<file path="src/rtl/wm_pkg.sv">
// rtl/wm_pkg.sv - shared types, defaults and saturation helper for the watermark extractor
//
// Purpose: FSM state encoding, default parameter values and the overflow test
//          used when the signed quotient is clamped to the output width.
// Ports:   none (package).

package wm_pkg;

    localparam int DW_DEF        = 32;
    localparam int NUM_COEFF_DEF = 4096;
    localparam int CW_DEF        = 12;

    // Width of the magnitude fed to sat_needed; supports DW up to MAG_W-2.
    localparam int MAG_W = 64;

    typedef enum logic [1:0] {
        IDLE = 2'd0,
        DIV  = 2'd1,
        HOLD = 2'd2
    } wm_state_e;

    // True when sign/magnitude (neg, mag) does not fit a dw-bit two's-complement
    // value: positive limit is 2^(dw-1)-1, negative limit is -2^(dw-1).
    function automatic logic sat_needed(input logic             neg,
                                        input logic [MAG_W-1:0] mag,
                                        input int unsigned      dw);
        logic [MAG_W-1:0] lim;
        lim = MAG_W'(1) << (dw - 1);
        if (neg) begin
            return mag > lim;
        end
        return mag >= lim;
    endfunction

endpackage

</file>
<file path="src/rtl/seq_divider.sv">
// rtl/seq_divider.sv - restoring unsigned divider, (DW+1)-bit dividend by DW-bit divisor
//
// Purpose: one quotient bit per cycle, MSB first, DW+1 iterations per operation.
// Ports:
//   clk, rst          clock, synchronous active-high reset
//   start_i           load dividend/divisor and begin (ignored while busy)
//   dividend_i        unsigned dividend, DW+1 bits
//   divisor_i         unsigned divisor, DW bits
//   busy_o            iterations in progress
//   done_o            high during the final iteration cycle; quot_o is valid then
//   quot_o            quotient including the bit produced this cycle
//   dz_o              latched divisor is zero

module seq_divider #(
    parameter int DW = 32
) (
    input  logic          clk,
    input  logic          rst,
    input  logic          start_i,
    input  logic [DW:0]   dividend_i,
    input  logic [DW-1:0] divisor_i,
    output logic          busy_o,
    output logic          done_o,
    output logic [DW:0]   quot_o,
    output logic          dz_o
);

    localparam int ITER  = DW + 1;
    localparam int CNT_W = $clog2(ITER + 1);

    // dvd_q shifts the dividend out of its MSB while quotient bits enter at the LSB;
    // after ITER shifts it holds the full quotient.
    logic [DW:0]      dvd_q, dvd_d;
    logic [DW-1:0]    rem_q, rem_d;
    logic [DW-1:0]    dsr_q;
    logic [CNT_W-1:0] cnt_q;
    logic             busy_q;
    logic [DW:0]      trial;
    logic             ge;
    logic             last;

    always_comb begin
        trial = {rem_q, dvd_q[DW]};
        ge    = trial >= {1'b0, dsr_q};
        // When ge holds the difference is below the divisor, so the low DW bits suffice.
        rem_d = ge ? (trial[DW-1:0] - dsr_q) : trial[DW-1:0];
        dvd_d = {dvd_q[DW-1:0], ge};
        last  = busy_q && (cnt_q == CNT_W'(ITER - 1));
    end

    always_ff @(posedge clk) begin
        if (rst) begin
            busy_q <= 1'b0;
            cnt_q  <= '0;
            dvd_q  <= '0;
            rem_q  <= '0;
            dsr_q  <= '0;
        end else if (start_i && !busy_q) begin
            busy_q <= 1'b1;
            cnt_q  <= '0;
            dvd_q  <= dividend_i;
            rem_q  <= '0;
            dsr_q  <= divisor_i;
        end else if (busy_q) begin
            dvd_q <= dvd_d;
            rem_q <= rem_d;
            cnt_q <= cnt_q + CNT_W'(1);
            if (last) begin
                busy_q <= 1'b0;
            end
        end
    end

    assign busy_o = busy_q;
    assign done_o = last;
    assign quot_o = dvd_d;
    assign dz_o   = (dsr_q == '0);

endmodule

</file>
<file path="src/rtl/wm_extractor.sv">
// rtl/wm_extractor.sv - recovers LL2 = (LLNEW - LL1) / alpha with frame indexing
//
// Purpose: handshake FSM, sign handling, saturation and per-frame coefficient counter
//          around the sequential divider.
// Ports:
//   clk, rst                 clock, synchronous active-high reset
//   in_valid/in_ready        input pair handshake
//   LLNEW, LL1               signed watermarked / cover coefficients
//   alpha                    unsigned embedding strength, sampled with the pair
//   out_valid/out_ready      result handshake
//   LL2                      signed recovered coefficient
//   coeff_index              position of LL2 within the frame
//   frame_done               pulse on the handshake of the last coefficient of a frame
//   div_err, sat_err         sticky alpha==0 / clamping flags

module wm_extractor
    import wm_pkg::*;
#(
    parameter int DW        = DW_DEF,
    parameter int NUM_COEFF = NUM_COEFF_DEF,
    parameter int CW        = CW_DEF
) (
    input  logic          clk,
    input  logic          rst,
    input  logic          in_valid,
    output logic          in_ready,
    input  logic [DW-1:0] LLNEW,
    input  logic [DW-1:0] LL1,
    input  logic [DW-1:0] alpha,
    output logic          out_valid,
    input  logic          out_ready,
    output logic [DW-1:0] LL2,
    output logic [CW-1:0] coeff_index,
    output logic          frame_done,
    output logic          div_err,
    output logic          sat_err
);

    localparam logic [DW-1:0] POS_MAX = {1'b0, {(DW-1){1'b1}}};
    localparam logic [DW-1:0] NEG_MIN = {1'b1, {(DW-1){1'b0}}};

    wm_state_e     state_q, state_d;
    logic          neg_q;
    logic [DW-1:0] ll2_q;
    logic [CW-1:0] idx_q;
    logic          div_err_q;
    logic          sat_err_q;

    logic [DW:0]   diff;
    logic          neg_in;
    logic [DW:0]   mag_in;
    logic          capture;
    logic          out_hs;

    logic          div_busy;
    logic          div_done;
    logic [DW:0]   quot;
    logic          div_zero;

    logic          sat;
    logic [DW-1:0] q_signed;
    logic [DW-1:0] res;
    logic          sat_hit;

    // Difference at DW+1 bits cannot overflow; split into sign and magnitude.
    always_comb begin
        diff   = {LLNEW[DW-1], LLNEW} - {LL1[DW-1], LL1};
        neg_in = diff[DW];
        mag_in = neg_in ? (~diff + 1'b1) : diff;
    end

    assign capture = in_valid && (state_q == IDLE) && !div_busy;
    assign out_hs  = (state_q == HOLD) && out_ready;

    seq_divider #(
        .DW(DW)
    ) u_div (
        .clk       (clk),
        .rst       (rst),
        .start_i   (capture),
        .dividend_i(mag_in),
        .divisor_i (alpha),
        .busy_o    (div_busy),
        .done_o    (div_done),
        .quot_o    (quot),
        .dz_o      (div_zero)
    );

    // Final result is formed from the quotient bits of the last iteration, so it is
    // registered on the same edge that enters HOLD.
    always_comb begin
        sat      = sat_needed(neg_q, MAG_W'(quot), DW);
        q_signed = neg_q ? (~quot[DW-1:0] + 1'b1) : quot[DW-1:0];
        sat_hit  = !div_zero && sat;
        if (div_zero) begin
            res = '0;
        end else if (sat) begin
            res = neg_q ? NEG_MIN : POS_MAX;
        end else begin
            res = q_signed;
        end
    end

    // State register
    always_ff @(posedge clk) begin
        if (rst) begin
            state_q <= IDLE;
        end else begin
            state_q <= state_d;
        end
    end

    // Next-state logic
    always_comb begin
        state_d = state_q;
        case (state_q)
            IDLE:    if (capture)   state_d = DIV;
            DIV:     if (div_done)  state_d = HOLD;
            HOLD:    if (out_ready) state_d = IDLE;
            default:                state_d = IDLE;
        endcase
    end

    // Output logic
    always_comb begin
        in_ready   = (state_q == IDLE);
        out_valid  = (state_q == HOLD);
        frame_done = out_hs && (idx_q == CW'(NUM_COEFF - 1));
    end

    // Datapath registers
    always_ff @(posedge clk) begin
        if (rst) begin
            neg_q     <= 1'b0;
            ll2_q     <= '0;
            idx_q     <= '0;
            div_err_q <= 1'b0;
            sat_err_q <= 1'b0;
        end else begin
            if (capture) begin
                neg_q <= neg_in;
                if (alpha == '0) begin
                    div_err_q <= 1'b1;
                end
            end
            if ((state_q == DIV) && div_done) begin
                ll2_q <= res;
                if (sat_hit) begin
                    sat_err_q <= 1'b1;
                end
            end
            if (out_hs) begin
                idx_q <= (idx_q == CW'(NUM_COEFF - 1)) ? '0 : (idx_q + CW'(1));
            end
        end
    end

    assign LL2         = ll2_q;
    assign coeff_index = idx_q;
    assign div_err     = div_err_q;
    assign sat_err     = sat_err_q;

endmodule

</file>
<file path="config.mk">
export PLATFORM = asap7
export DESIGN_NAME = wm_extractor
export DESIGN_NICKNAME = d
export VERILOG_FILES = /design/src/rtl/wm_pkg.sv /design/src/rtl/seq_divider.sv /design/src/rtl/wm_extractor.sv
export SDC_FILE = /design/constraint.sdc
export NUM_CORES = 1
export LEC_CHECK = 0
export BUFFER_PORTS_ARGS = -buffer_cell BUFx4_ASAP7_75t_R
export CORE_UTILIZATION = 62
export CORNER = BC
export CTS_BUF_LIST = BUFx2_ASAP7_75t_R
export CTS_CLUSTER_SIZE = 8
export DETAILED_ROUTE_END_ITERATION = 7
export PLACE_DENSITY = 0.84
export SYNTH_ARGS = -nofsm -noshare
export SYNTH_HDL_FRONTEND = slang
export SYNTH_HIERARCHICAL = 1
export SYNTH_MINIMUM_KEEP_SIZE = 0
export SYNTH_SLANG_ARGS = --single-unit
</file>
<file path="constraint.sdc">
# times in ps, capacitances in fF
create_clock -name clk -period 960 [get_ports clk]
set_input_delay 288 -clock clk [delete_from_list [all_inputs] [get_ports clk]]
set_output_delay 288 -clock clk [all_outputs]
set_load 0.5 [all_outputs]
</file>
# ---- Yosys cells after proc, flatten, opt, wreduce, memory -nomap -nowiden
# Index checks and enable logic that the tools add are counted.
dict set report classes {
  reduce_logical 18
  add_sub_neg 6
  n_bitwise 2
  mux 19
  magnitude_cmp 3
  n_eq_ne 7
}
# op n
set ops {}
lappend ops {{$mux 32} 5}
lappend ops {{$mux 33} 3}
lappend ops {{$logic_not 32->1} 2}
lappend ops {{$add 33x1->33 const B} 1}
lappend ops {{$ge 33x32->1} 1}
lappend ops {{$ge 33x32->1 const B} 1}
lappend ops {{$gt 33x32->1 const B} 1}
lappend ops {{$not 33->33} 1}
lappend ops {{$sub 32x32->33} 1}
lappend ops {{$add 32x1->32 const B} 1}
lappend ops {{$not 32->32} 1}
lappend ops {{$sub 32x32->32} 1}
lappend ops {{$add 12x1->12 const B} 1}
lappend ops {{$eq 12x12->1 const B} 1}
lappend ops {{$mux 12} 1}
lappend ops {{$logic_and 1x1->1} 8}
lappend ops {{$add 6x1->6 const B} 1}
lappend ops {{$eq 6x6->1 const B} 1}
lappend ops {{$mux 1} 6}
lappend ops {{$mux 2} 3}
lappend ops {{$pmux 2 s3} 1}
lappend ops {{$ne 2x1->1 const B} 2}
lappend ops {{$reduce_and 2->1} 2}
lappend ops {{$reduce_and 3->1} 1}
lappend ops {{7 further kinds} 8}
dict set report totals {
  inputBits 100
  wordCells 66
  reg_bits 153
  output_inout_bits 49
}

# ---- Longest topological paths before layout
# Gate-level depths: netlist (run 1).
dict set report logic_depth {
  depth_word 6
  depth_mapped 26
  depth_no_buf 23
}

# ---- Modules after synthesis
# Netlist (run 1), hierarchy kept.
# mod n_inst cells_each seq_area_each_um2 area_per_inst_um2
set modules_own_cells {}
lappend modules_own_cells {seq_divider 1 885 30.326 110.166}
lappend modules_own_cells {wm_extractor 1 938 14.288 105.413}

# ---- Worst setup path after synthesis (run 1)
# No wires, ideal clock.
dict set report synth_timing {
  path_kind {input to register}
  start {input port LLNEW[5]}
  end {register u_div.dvd_q[31]}
  path_slack_ps 143.3
  setup_time_ps 13.6
  stages 26
  path_buffers 3
  t_arrival_ps 803.1
  cell_sequence {BUFx2 XNOR2x2 OA211x2 BUFx2 AOI21x1 AOI211x1 OA21x2 NOR2x1 NOR3x1 NOR2x1 MAJx2 FAx1 BUFx2 AO21x1 OAI21x1 AO221x1 AO211x2 OA31x2 NOR3x1 OA211x2 AND2x4 OA211x2 XNOR2x2 NAND2x1 OA211x2 AOI211x1}
}
dict set report synth_between {
  elab_chain_cells 5
}
# item line
set synth_lines {}
lappend synth_lines {{from (decl)} wm_extractor.sv:27} ;# input logic [DW-1:0] LLNEW,
lappend synth_lines {{$sub 32x32->33 (*)} wm_extractor.sv:67} ;# diff = {LLNEW[DW-1], LLNEW} - {LL1[DW-1], LL1};
lappend synth_lines {{$not 33->33} wm_extractor.sv:69} ;# mag_in = neg_in ? (~diff + 1'b1) : diff;
lappend synth_lines {{$add 33x1->33} wm_extractor.sv:69}
lappend synth_lines {{$mux 33 (*)} wm_extractor.sv:69}
lappend synth_lines {{net mag_in[31]} wm_extractor.sv:51} ;# logic [DW:0] mag_in;
lappend synth_lines {{$mux 33 (*)} seq_divider.sv:58} ;# end else if (start_i && !busy_q) begin
lappend synth_lines {{to (signal assigned)} seq_divider.sv:61} ;# dvd_q <= dividend_i;
lappend synth_lines {{to (signal assigned)} seq_divider.sv:65} ;# dvd_q <= dvd_d;
lappend synth_lines {{to (decl)} seq_divider.sv:33} ;# logic [DW:0] dvd_q, dvd_d;
# Mark *: on every way through the listed nets, which the timed path passes. The rest lies on a longest branch.
# A chain may end at the register's enable or synchronous reset.

# ---- Worst setup path in the final report (run 1)
dict set report layout_timing {
  start {input port out_ready}
  end {output port frame_done}
}
dict set report layout_between {
  elab_chain_cells 2
}
# item line
set layout_lines {}
lappend layout_lines {{from (decl)} wm_extractor.sv:31} ;# input logic out_ready,
lappend layout_lines {{$logic_and 1x1->1} wm_extractor.sv:73} ;# assign out_hs = (state_q == HOLD) && out_ready;
lappend layout_lines {{$logic_and 1x1->1} wm_extractor.sv:128} ;# frame_done = out_hs && (idx_q == CW'(NUM_COEFF - 1));
lappend layout_lines {{to (decl)} wm_extractor.sv:34} ;# output logic frame_done,
# Every way passes these cells.

==> flow_metrics.tcl, run 1 <==
set metrics [dict create \
    post-route-period-util_pct 85.84 \
    skew_ps 6.301 \
    syn2layout_area_growth_pct 6.371 \
    dieHeight_um 20.65 \
    arrival_ps 536 \
    max_cap_violations 0 \
    place.gp.congestion 0.5791 \
    synth_comb_area_leader "compound AO/OA/AOI/OAI gates" \
    reg2reg_depth 18 \
    relSlewSlack_pct 35.40 \
    ios 149 \
    totalWireLength_mm 4.184 \
    clk_latency_ps 64 \
    min_path_cells 1 \
    start_util_pct 63.21 \
    rows 68 \
    place_ws_ps 124.6 \
    fin_cells 2023 \
    wl_m2_mm 1.711 \
    crit_path_end_kind "primary output" \
    port-buffer-count 148 \
    final_util_pct 67.24 \
    min_from "div_err" \
    ant_nets 0 \
    cts_made_buffers 17 \
    cp-startpoint "out_ready" \
    post-cts-setup-buffers 0 \
    routed_via_density 7.984 \
    status "finished, final reports clean" \
    power_leakage_nw 154.3 \
    setup_viol 0 \
    crit-reg2reg-capture "LL2[0]" \
    core_area_sq_um 341.1 \
    setup_tns_ps 0 \
    ys_ff_latch 153 \
    layout-drive-gt1-share_pct 41.65 \
    cp_max_fo 4 \
    synth_compound_gate_area_share_pct 30.56 \
    whs_ps 39.12 \
    die_area_sq_um 426.3 \
    dr_wl_m4_um 414 \
    r2r-start "u_div/dsr_q[15]" \
    synthAdderAreaFrac_pct 2.658 \
    power.density_nw_per_um2 4610 \
    syn_nets 1926 \
    grt_start_max_net_pins 76 \
    worst_hold_path_type "flip-flop to flip-flop" \
    hold_buffers 0 \
    syn-mean-instance-area_sq_um 0.1183 \
    dr.pass1.iters 4 \
    yosysSeqAreaShare_pct 20.70 \
    setup_slack_ps 135.9 \
    irDropWorstVdd_v 0.001391 \
    via_count 16150 \
    worst_pin_slew_ps 206.7 \
    crit_required_ps 672 \
    placed_area_sq_um 225.7 \
    wl_per_cell_um 2.068 \
    synth_ff_type "DFFHQNx1" \
    hold_violations 0 \
    fin_area_sq_um 229.3 \
    dr_wl_m3_mm 1.975 \
    holdPathEnd "div_err" \
    h-tree-depth 4 \
    r2r_setup_slack_ps 388 \
    rsz0062_at_grt "no" \
    dr.first_iter.drc_count 419 \
    postSynth.asyncResetShare_pct 0 \
    overflow 0 \
    cts_tree "done" \
    cts_resized 0 \
    path_clk_slew_ps 35 \
    clockBufferDepth 2 \
    nNetsFinal 1977 \
    drcViolationCount 0 \
    cts-root-buf "BUFx2" \
    die_x_um 20.65 \
    place_inst 1991 \
    synth-simple-area-share_pct 25.71 \
    yosys_warnings 33 \
    grt_pass1_vias 14440 \
    grt_first_pass_wirelength_mm 6.788 \
    fin_total_pwr_mw 1.057 \
    antenna_cells 0 \
    synth-xor-area-share_pct 11.65 \
    syn_inst 1823 \
    criticalPathCategory "primary input to primary output" \
    cp-start-kind "primary input" \
    maxSlewViolCount 0 \
    hpwl_mm 3.261 \
    synth_cell_types 45 \
    globalRouteTotalUtil_pct 11.62 \
    synthesis.area_sq_um 215.6 \
    cts_sinks 153 \
    min_period_ps 824.1 \
    fmax_mhz 1214 \
]
## state kept, by name, indices dropped and copies added (netlist names)
signal        cells
coeff_index      12
sat_err           1
u_div/dsr_q      32
state_q           2
LL2              32
u_div/rem_q      32
neg_q             1
u_div/dvd_q      33
u_div/cnt_q       6
div_err           1
u_div/busy_o      1
## layout make-up
class	instances	area (sq um)
clock buffers	18	1.312
well taps	136	3.966
repair buffers	155	15.72
clock inverters	14	2.274
flip-flops and latches	153	44.63
inverters	208	9.156
fillers	1811	111.7
multi-input cells	1338	152.2
tie cells	1	0.04374
## synth_stat cells, types with 7 or more instances
cell | count | area share [%]
AND5x1 | 7 | 0.38
AO22x1 | 9 | 0.55
OR4x1 | 27 | 1.3
NOR2x1 | 45 | 1.8
OA21x2 | 78 | 3.7
AO31x2 | 10 | 1.1
AO32x1 | 8 | 0.43
DFFHQNx1 | 153 | 21
MAJx2 | 39 | 2.4
XNOR2x2 | 118 | 8.8
XOR2x2 | 31 | 2.3
BUFx2 | 105 | 3.6
XNOR2x1 | 7 | 0.57
OA31x2 | 15 | 1.5
AO221x1 | 20 | 1.4
OAI22x1 | 21 | 1.4
OR3x1 | 62 | 2.5
AO21x1 | 111 | 4.5
BUFx3 | 9 | 0.37
OR2x2 | 38 | 1.5
NAND3x1 | 9 | 0.67
AOI22x1 | 8 | 0.54
AOI21x1 | 46 | 2.5
INVx1 | 206 | 4.2
OA211x2 | 108 | 5.8
NAND2x1 | 149 | 6.0
AND2x2 | 145 | 5.9
AND4x1 | 34 | 1.6
AOI211x1 | 45 | 3.7
AND3x1 | 76 | 3.1
OAI21x1 | 46 | 2.5
## cell usage in the layout, fill, tap and decap left out, drive strengths merged, types with 10 or more instances in the layout
cell      n
INV     218
BUF     173
DFFHQN  153
NAND2   149
AND2    146
XNOR2   125
AO21    111
OA211   108
OA21     78
AND3     77
OR3      62
AOI21    46
OAI21    46
AOI211   45
NOR2     45
MAJ      39
OR2      38
AND4     34
XOR2     31
OR4      27
OAI22    21
AO221    20
OA31     15
AO31     10
AO22     10
## how the worst max path moves through the flow
stage | endpoint | slack, ps
2_1_floorplan | u_div/dvd_q[31] | 143
3_3_place_gp | u_div/dvd_q[31] | 132
3_5_place_dp | u_div/dvd_q[31] | 125
4_1_cts | frame_done | 136
5_1_grt | frame_done | 127
6_report | frame_done | 136
## per-layer routing
layer  track usage [%]  up-vias  share of wire, %
M1                   -     6404                 -
M2               29.35     8731                41
M3               22.63      935                47
M4               2.233       82               9.9
M5               2.204        0               2.0
M6                   0        0                 0
M7                   0        -                 0
## cells by family after synthesis
group                    Yosys count
AO/OA/AOI/OAI                    535
XOR/XNOR                         156
adder cells (fa/ha/maj)           42
buffers and inverters            331
flip-flops                       153
other                              1
AND/OR/NAND/NOR                  605
## worst max-delay path, stage by stage
cell	delay [ps]
BUFx4	15
INVx1	7
OR4x1	32
OR2x2	24
OR3x1	29
OR3x1	32
OR3x1	31
OR3x1	29
OR2x2	23
NOR2x1	7
BUFx4	17
## where the power goes
| part | switching, mW | total [mW] | internal, mW |
|---|---|---|---|
| registers | 0.0293 | 0.299 | 0.270 |
| logic | 0.296 | 0.615 | 0.319 |
| clock network | 0.104 | 0.143 | 0.0385 |
| total | 0.430 | 1.06 | 0.627 |
Power figures use the tool's default switching activity.
==> inputs of run 2 (changes only) <==
- CORE_UTILIZATION: 62 -> 30
- PLACE_DENSITY: 0.84 -> not set
- SLEW_MARGIN: not set -> 25
- SYNTH_HIERARCHICAL: 1 -> not set
- SYNTH_MINIMUM_KEEP_SIZE: 0 -> not set
==> run 2 against run 1 <==
Clock power is 3% higher. First-iteration DRC count is 40% lower. Maximum frequency is 4.1% higher. Die area is 81% higher. Worst hold slack worse by 2.4 ps.
==> flow_metrics.tcl, run 2 <==
set metrics [dict create \
    via_count 15000 \
    fin_area_sq_um 220.7 \
    wl_per_cell_um 2.341 \
    fin_total_pwr_mw 0.9635 \
    setup_tns_ps 0 \
    ys_ff_latch 153 \
    overflow 0 \
    post-route-period-util_pct 82.48 \
    layout-drive-gt1-share_pct 42.31 \
    syn-mean-instance-area_sq_um 0.1211 \
    max_flop_register "u_div.dvd_q" \
    mostFrequentLayoutCells "INVx1 (171), DFFHQNx1 (152), AO21x1 (148), BUFx4 (148), AND2x2 (140)" \
    rows 95 \
    dieHeight_um 27.77 \
    relSlewSlack_pct 29.54 \
    cts_sinks 153 \
    crit_path_end_kind "primary output" \
    fin_cells 1994 \
    cp_cell_sequence "BUFx4 -> INVx1 -> OR4x1 -> OR3x1 -> OR5x1 -> OR5x1 -> NOR2x1 -> BUFx4" \
    irDropWorstVdd_v 0.001290 \
    port-buffer-count 148 \
    clk_latency_ps 69 \
    postSynth.asyncResetShare_pct 0 \
    yosysSeqAreaShare_pct 22.39 \
    clockBufferDepth 2 \
    crit_required_ps 672 \
    setup_slack_ps 168.2 \
    path_clk_slew_ps 33 \
    whs_ps 36.71 \
    synth_common_cells "INVx1 (171), DFFHQNx1 (153), AO21x1 (148)" \
    cts_resized 0 \
    synth_ff_type "DFFHQNx1" \
    hpwl_mm 3.678 \
    synth.most_common_cell "INVx1" \
    globalRouteTotalUtil_pct 7.193 \
    synth_top_cell_by_area "DFFHQNx1" \
    cp_max_fo 5 \
    criticalPathCategory "primary input to primary output" \
    cp-start-kind "primary input" \
    start_util_pct 30.23 \
    synth_cell_types 43 \
    arrival_ps 504 \
    crit_path_top_delay_cell "OR5x1" \
    maxSlewViolCount 0 \
    n_fill_cell 3126 \
    rsz0062_at_grt "no" \
    place.gp.congestion 0.5690 \
    skew_ps 8.554 \
    setup_viol 0 \
    ios 149 \
    dr.pass1.iters 4 \
    slowest_delay_ps 43 \
    place_ws_ps 162.7 \
    h-tree-depth 4 \
    critPathTopFamily "simple AND/OR/NAND/NOR gates" \
    post-cts-setup-buffers 0 \
    die_x_um 27.77 \
    final_common_cell "INVx1" \
    grt_first_pass_wirelength_mm 7.196 \
    drcViolationCount 0 \
    worst_pin_slew_ps 225.5 \
    dr.first_iter.drc_count 253 \
    cp_num_buf_inv 3 \
    largest_register_ff_count 33 \
    syn_nets 1749 \
    place_inst 1960 \
    synthesis.area_sq_um 199.3 \
    antenna_cells 0 \
    syn2layout_area_growth_pct 10.73 \
    final_util_pct 33.47 \
    grt_pass1_vias 13860 \
    syn_inst 1646 \
    totalWireLength_mm 4.667 \
    grt_start_max_net_pins 69 \
    hold_violations 0 \
    synthTopCellsByArea "DFFHQNx1 (22%), XNOR2x2 (11%), AO21x1 (6.5%)" \
    cts_tree "done" \
    routed_via_density 7.521 \
    yosys_warnings 1 \
    min_period_ps 791.8 \
    hold_buffers 0 \
    worst_hold_path_type "flip-flop to flip-flop" \
    yosysTopAreaCellShare_pct 22.39 \
    max_cap_violations 0 \
    power_leakage_nw 148.2 \
    die_area_sq_um 771.4 \
    power.density_nw_per_um2 4366 \
    nNetsFinal 1846 \
    cts_made_buffers 17 \
    ant_nets 0 \
    fmax_mhz 1263 \
    cts-root-buf "BUFx2" \
    status "finished, final reports clean" \
    core_area_sq_um 659.3 \
    placed_area_sq_um 216.2 \
]
[run 2: cell types whose count changed in the layout (fill, tap and decap cells not counted), moves of 21 or more]
cell      previous run  this run
NAND2x1            148       100
AO21x1             111       148
INVx1              204       171
AOI211x1            45        19
OA211x2            108        84
OA21x2              78        57
OR3x1               62        41
[run 2: worst reg2reg max path: stages (launching register included)]
cell and delay [ps]:
DFFHQNx1 55, INVx1 14, AO22x1 27, AO221x1 26, AND2x2 16, AO32x1 27
NAND3x1 15, AO21x1 43, AND4x1 63, AOI22x1 50, AOI21x1 34, NAND2x1 32
BUFx6f 31, BUFx10 24, OAI22x1 18
[run 2: per-layer routing]
layer  routed length, um  track usage [%]  vias up
M4                   288            1.309      109
M5                   131            1.603        0
M3                  2239            14.43      634
M2                  2007            17.56     8288
M7                     0                0        -
M1                     -                -     5966
M6                     0                0        0
[run 2: cell families after synthesis]
group	share of synthesized area [%]
compound gates	29.61
xor+xnor	12.99
fa+ha+maj	2.809
buf+inv	6.767
flops	22.39
simple gates	25.44
[run 2: report_power, final]
part,internal [mW],switching [mW],total [mW]
combinational,0.281,0.237,0.518
sequential,0.265,0.0321,0.297
clock,0.0395,0.109,0.148
[run 2: cell type report]
type                       instances  area, sq um  share of cell area [%]
tap                              238        6.940                   3.145
clock inverter                    15        2.872                   1.302
multi-input combinational       1242        141.3                   64.01
sequential                       153        44.63                   20.22
clock buffer                      17        1.239                  0.5616
timing repair buffer             158        16.27                   7.373
inverter                         171        7.480                   3.389
[run 2: worst paths after layout]
kind	startpoint	end	slack (ps)	cells past startpoint
worst max register to register	u_div.rem_q[4]	LL2[23]	474	14
worst min-delay path	LL2[31]	LL2[31]	37	1
worst max-delay path	out_ready	frame_done	168	8
worst min register to register	LL2[31]	LL2[31]	37	1
==> inputs of run 3 (changes only) <==
- ABC_AREA: not set -> 1
- clock period: 960 -> 726 ps (I/O delays scaled with it)
==> run 3 against run 2 <==
Final cell count grew 9.5%. Clock power grew 33%. Clock skew shrank 0.14 ps. Combinational power grew 50%. Routed wire length shrank 5.1%. First-iteration DRC count shrank 5.9%. Cell area grew 3.2%. Sequential share of layout area shrank 0.63 points. Via count shrank 2.6%. Worst hold slack gained 2.9 ps. Setup slack lost 95 ps. Utilization grew 0.20 points. Largest power group unchanged.
==> flow_metrics.tcl, run 3 <==
set metrics [dict create \
    cts_tree "done" \
    layout-drive-gt1-share_pct 27.90 \
    die_x_um 28.16 \
    syn_inst 1817 \
    postSynth.asyncResetShare_pct 0 \
    skew_ps 8.417 \
    min_from "div_err" \
    globalRouteTotalUtil_pct 6.806 \
    routed_via_density 6.688 \
    hpwl_mm 3.626 \
    fin_area_sq_um 227.7 \
    post-route-period-util_pct 89.93 \
    h-tree-depth 4 \
    synth_cell_types 39 \
    max_flop_register "u_div.dvd_q" \
    power_leakage_nw 146.3 \
    clk_latency_ps 71 \
    final_common_cell "INVx1" \
    crit_required_ps 508 \
    max_cap_violations 0 \
    dr.first_iter.drc_count 238 \
    totalWireLength_mm 4.429 \
    relSlewSlack_pct 37.87 \
    dr.pass1.iters 4 \
    grt_busiest_layer "M2" \
    cp-start-kind "primary input" \
    overflow 0 \
    syn-mean-instance-area_sq_um 0.1130 \
    n_fill_cell 3328 \
    synth_compound_gate_area_share_pct 28.91 \
    synth-simple-area-share_pct 27.20 \
    synth_top_cell_by_area "DFFHQNx1" \
    cts_made_buffers 17 \
    synthesis.area_sq_um 205.3 \
    synthAdderAreaFrac_pct 0.6817 \
    use_m4_pct 2.503 \
    synth-xor-area-share_pct 12.94 \
    cts_sinks 153 \
    rows 96 \
    largest_register_ff_count 33 \
    arrival_ps 435 \
    setup_tns_ps 0 \
    hold_buffers 0 \
    wl_per_cell_um 2.028 \
    yosysTopAreaCellShare_pct 21.73 \
    fmax_mhz 1532 \
    cts-root-buf "BUFx2" \
    grt_pass1_vias 13770 \
    ys_ff_latch 153 \
    post-cts-setup-buffers 0 \
    worst_hold_path_type "flip-flop to flip-flop" \
    drcViolationCount 0 \
    antenna_cells 0 \
    hold_violations 0 \
    min_period_ps 652.9 \
    clockBufferDepth 2 \
    nNetsFinal 2033 \
    r2r-start "u_div.rem_q[19]" \
    setup_viol 0 \
    ant_nets 0 \
    maxSlewViolCount 0 \
    die_area_sq_um 793.0 \
    cts_resized 0 \
    placed_area_sq_um 223.6 \
    cp-startpoint "out_ready" \
    irDropWorstVdd_v 0.001611 \
    criticalPathCategory "primary input to primary output" \
    path_clk_slew_ps 37 \
    synth_common_cells "INVx1 (277), NAND2x1 (229), AO21x1 (180)" \
    synth.most_common_cell "INVx1" \
    port-buffer-count 148 \
    crit_path_end_kind "primary output" \
    synthTopCellsByArea "DFFHQNx1 (22%), NAND2x1 (9.8%), XOR2x2 (8.7%)" \
    syn_nets 1920 \
    power.density_nw_per_um2 5957 \
    via_count 14610 \
    cp_max_fo 4 \
    synth_ff_type "DFFHQNx1" \
    use_m3_pct 12.45 \
    dieHeight_um 28.16 \
    grt_start_max_net_pins 48 \
    syn2layout_area_growth_pct 10.88 \
    synth_comb_area_leader "compound AO/OA/AOI/OAI gates" \
    mostFrequentLayoutCells "INVx1 (277), NAND2x1 (229), AO21x1 (180), NOR2x1 (165), DFFHQNx1 (153)" \
    grt_first_pass_wirelength_mm 7.000 \
    start_util_pct 30.37 \
    core_area_sq_um 676.0 \
    rsz0062_at_grt "no" \
    place.gp.congestion 0.5746 \
    status "finished, final reports clean" \
    ios 149 \
    worst_pin_slew_ps 198.8 \
    yosysSeqAreaShare_pct 21.73 \
    yosys_warnings 1 \
    grt.m2_usage_pct 17.10 \
]
-- run 3: cell types whose count changed in the layout (fill, tap and decap cells not counted), moves of 33 or more --
cell and change:
OR3x1 -40, OA211x2 -76, AND2x2 -47, OAI22x1 -33, OAI21x1 +69, XNOR2x2 -86, AND3x1 -54, NOR2x1 +128
INVx1 +106, OR2x2 -36, NAND2x1 +129, XOR2x2 +88, AOI21x1 +92
-- run 3: stage by stage --
stage / hold slack (ps) / util (%) / worst slack (ps) / power (mW) / instances
global route: 41.27 / 33.68 / 62.48 / 1.410 / 2184
floorplan: 35.35 / - / 121.2 / 1.085 / 1817
global placement: 36.33 / 33.02 / 72.99 / 1.167 / 2150
finish: 39.61 / 33.68 / 73.09 / 1.356 / 2184
CTS: 39.28 / 33.68 / 72.14 / 1.363 / 2184
detailed placement: 37.14 / 33.07 / 71.95 / 1.172 / 2152
-- run 3: cell type report --
class / instances / area (sq um) / share of cell area (%)
timing repair buffer: 162 / 16.50 / 7.249
clock buffer: 17 / 1.239 / 0.5443
clock inverter: 15 / 2.829 / 1.242
sequential: 153 / 44.61 / 19.60
multi-input combinational: 1316 / 143.2 / 62.88
inverter: 280 / 12.29 / 5.399
tap: 241 / 7.028 / 3.087
-- run 3: final timing paths --
check / to / slack [ps] / cells after the start
worst max-delay path: frame_done / 73 / 10
worst min-delay path: div_err / 40 / 1
worst max register to register: LL2[3] / 321 / 17
worst min register to register: div_err / 40 / 1
-- run 3: cells by family (layout without fill, tap and decap cells) --
logic type | Yosys count | count (layout)
compound gates | 544 | 544
simple gates | 598 | 598
xor+xnor | 165 | 165
buf+inv | 348 | 474
fa+ha+maj | 9 | 9
flops | 153 | 153
-- run 3: routing by layer --
metal / vias to the layer above / routed length [um]
M5: 0 / 84
M6: 0 / 0
M7: - / 0
M4: 85 / 341
M1: 6097 / -
M3: 514 / 1988
M2: 7911 / 2016
-- run 3: critical path, stage by stage --
cell and delay [ps]:
BUFx4 16, AND3x1 24, AND2x2 19, NAND2x1 12, NOR2x1 13, AND3x1 27, AND3x1 30, AND3x1 29
AND3x1 24, BUFx4 19
-- run 3: power breakdown --
group	switching (mW)	total, mW	internal (mW)
Combinational	0.415	0.777	0.362
Clock	0.145	0.197	0.0521
Sequential	0.0331	0.383	0.349
Total	0.593	1.36	0.763
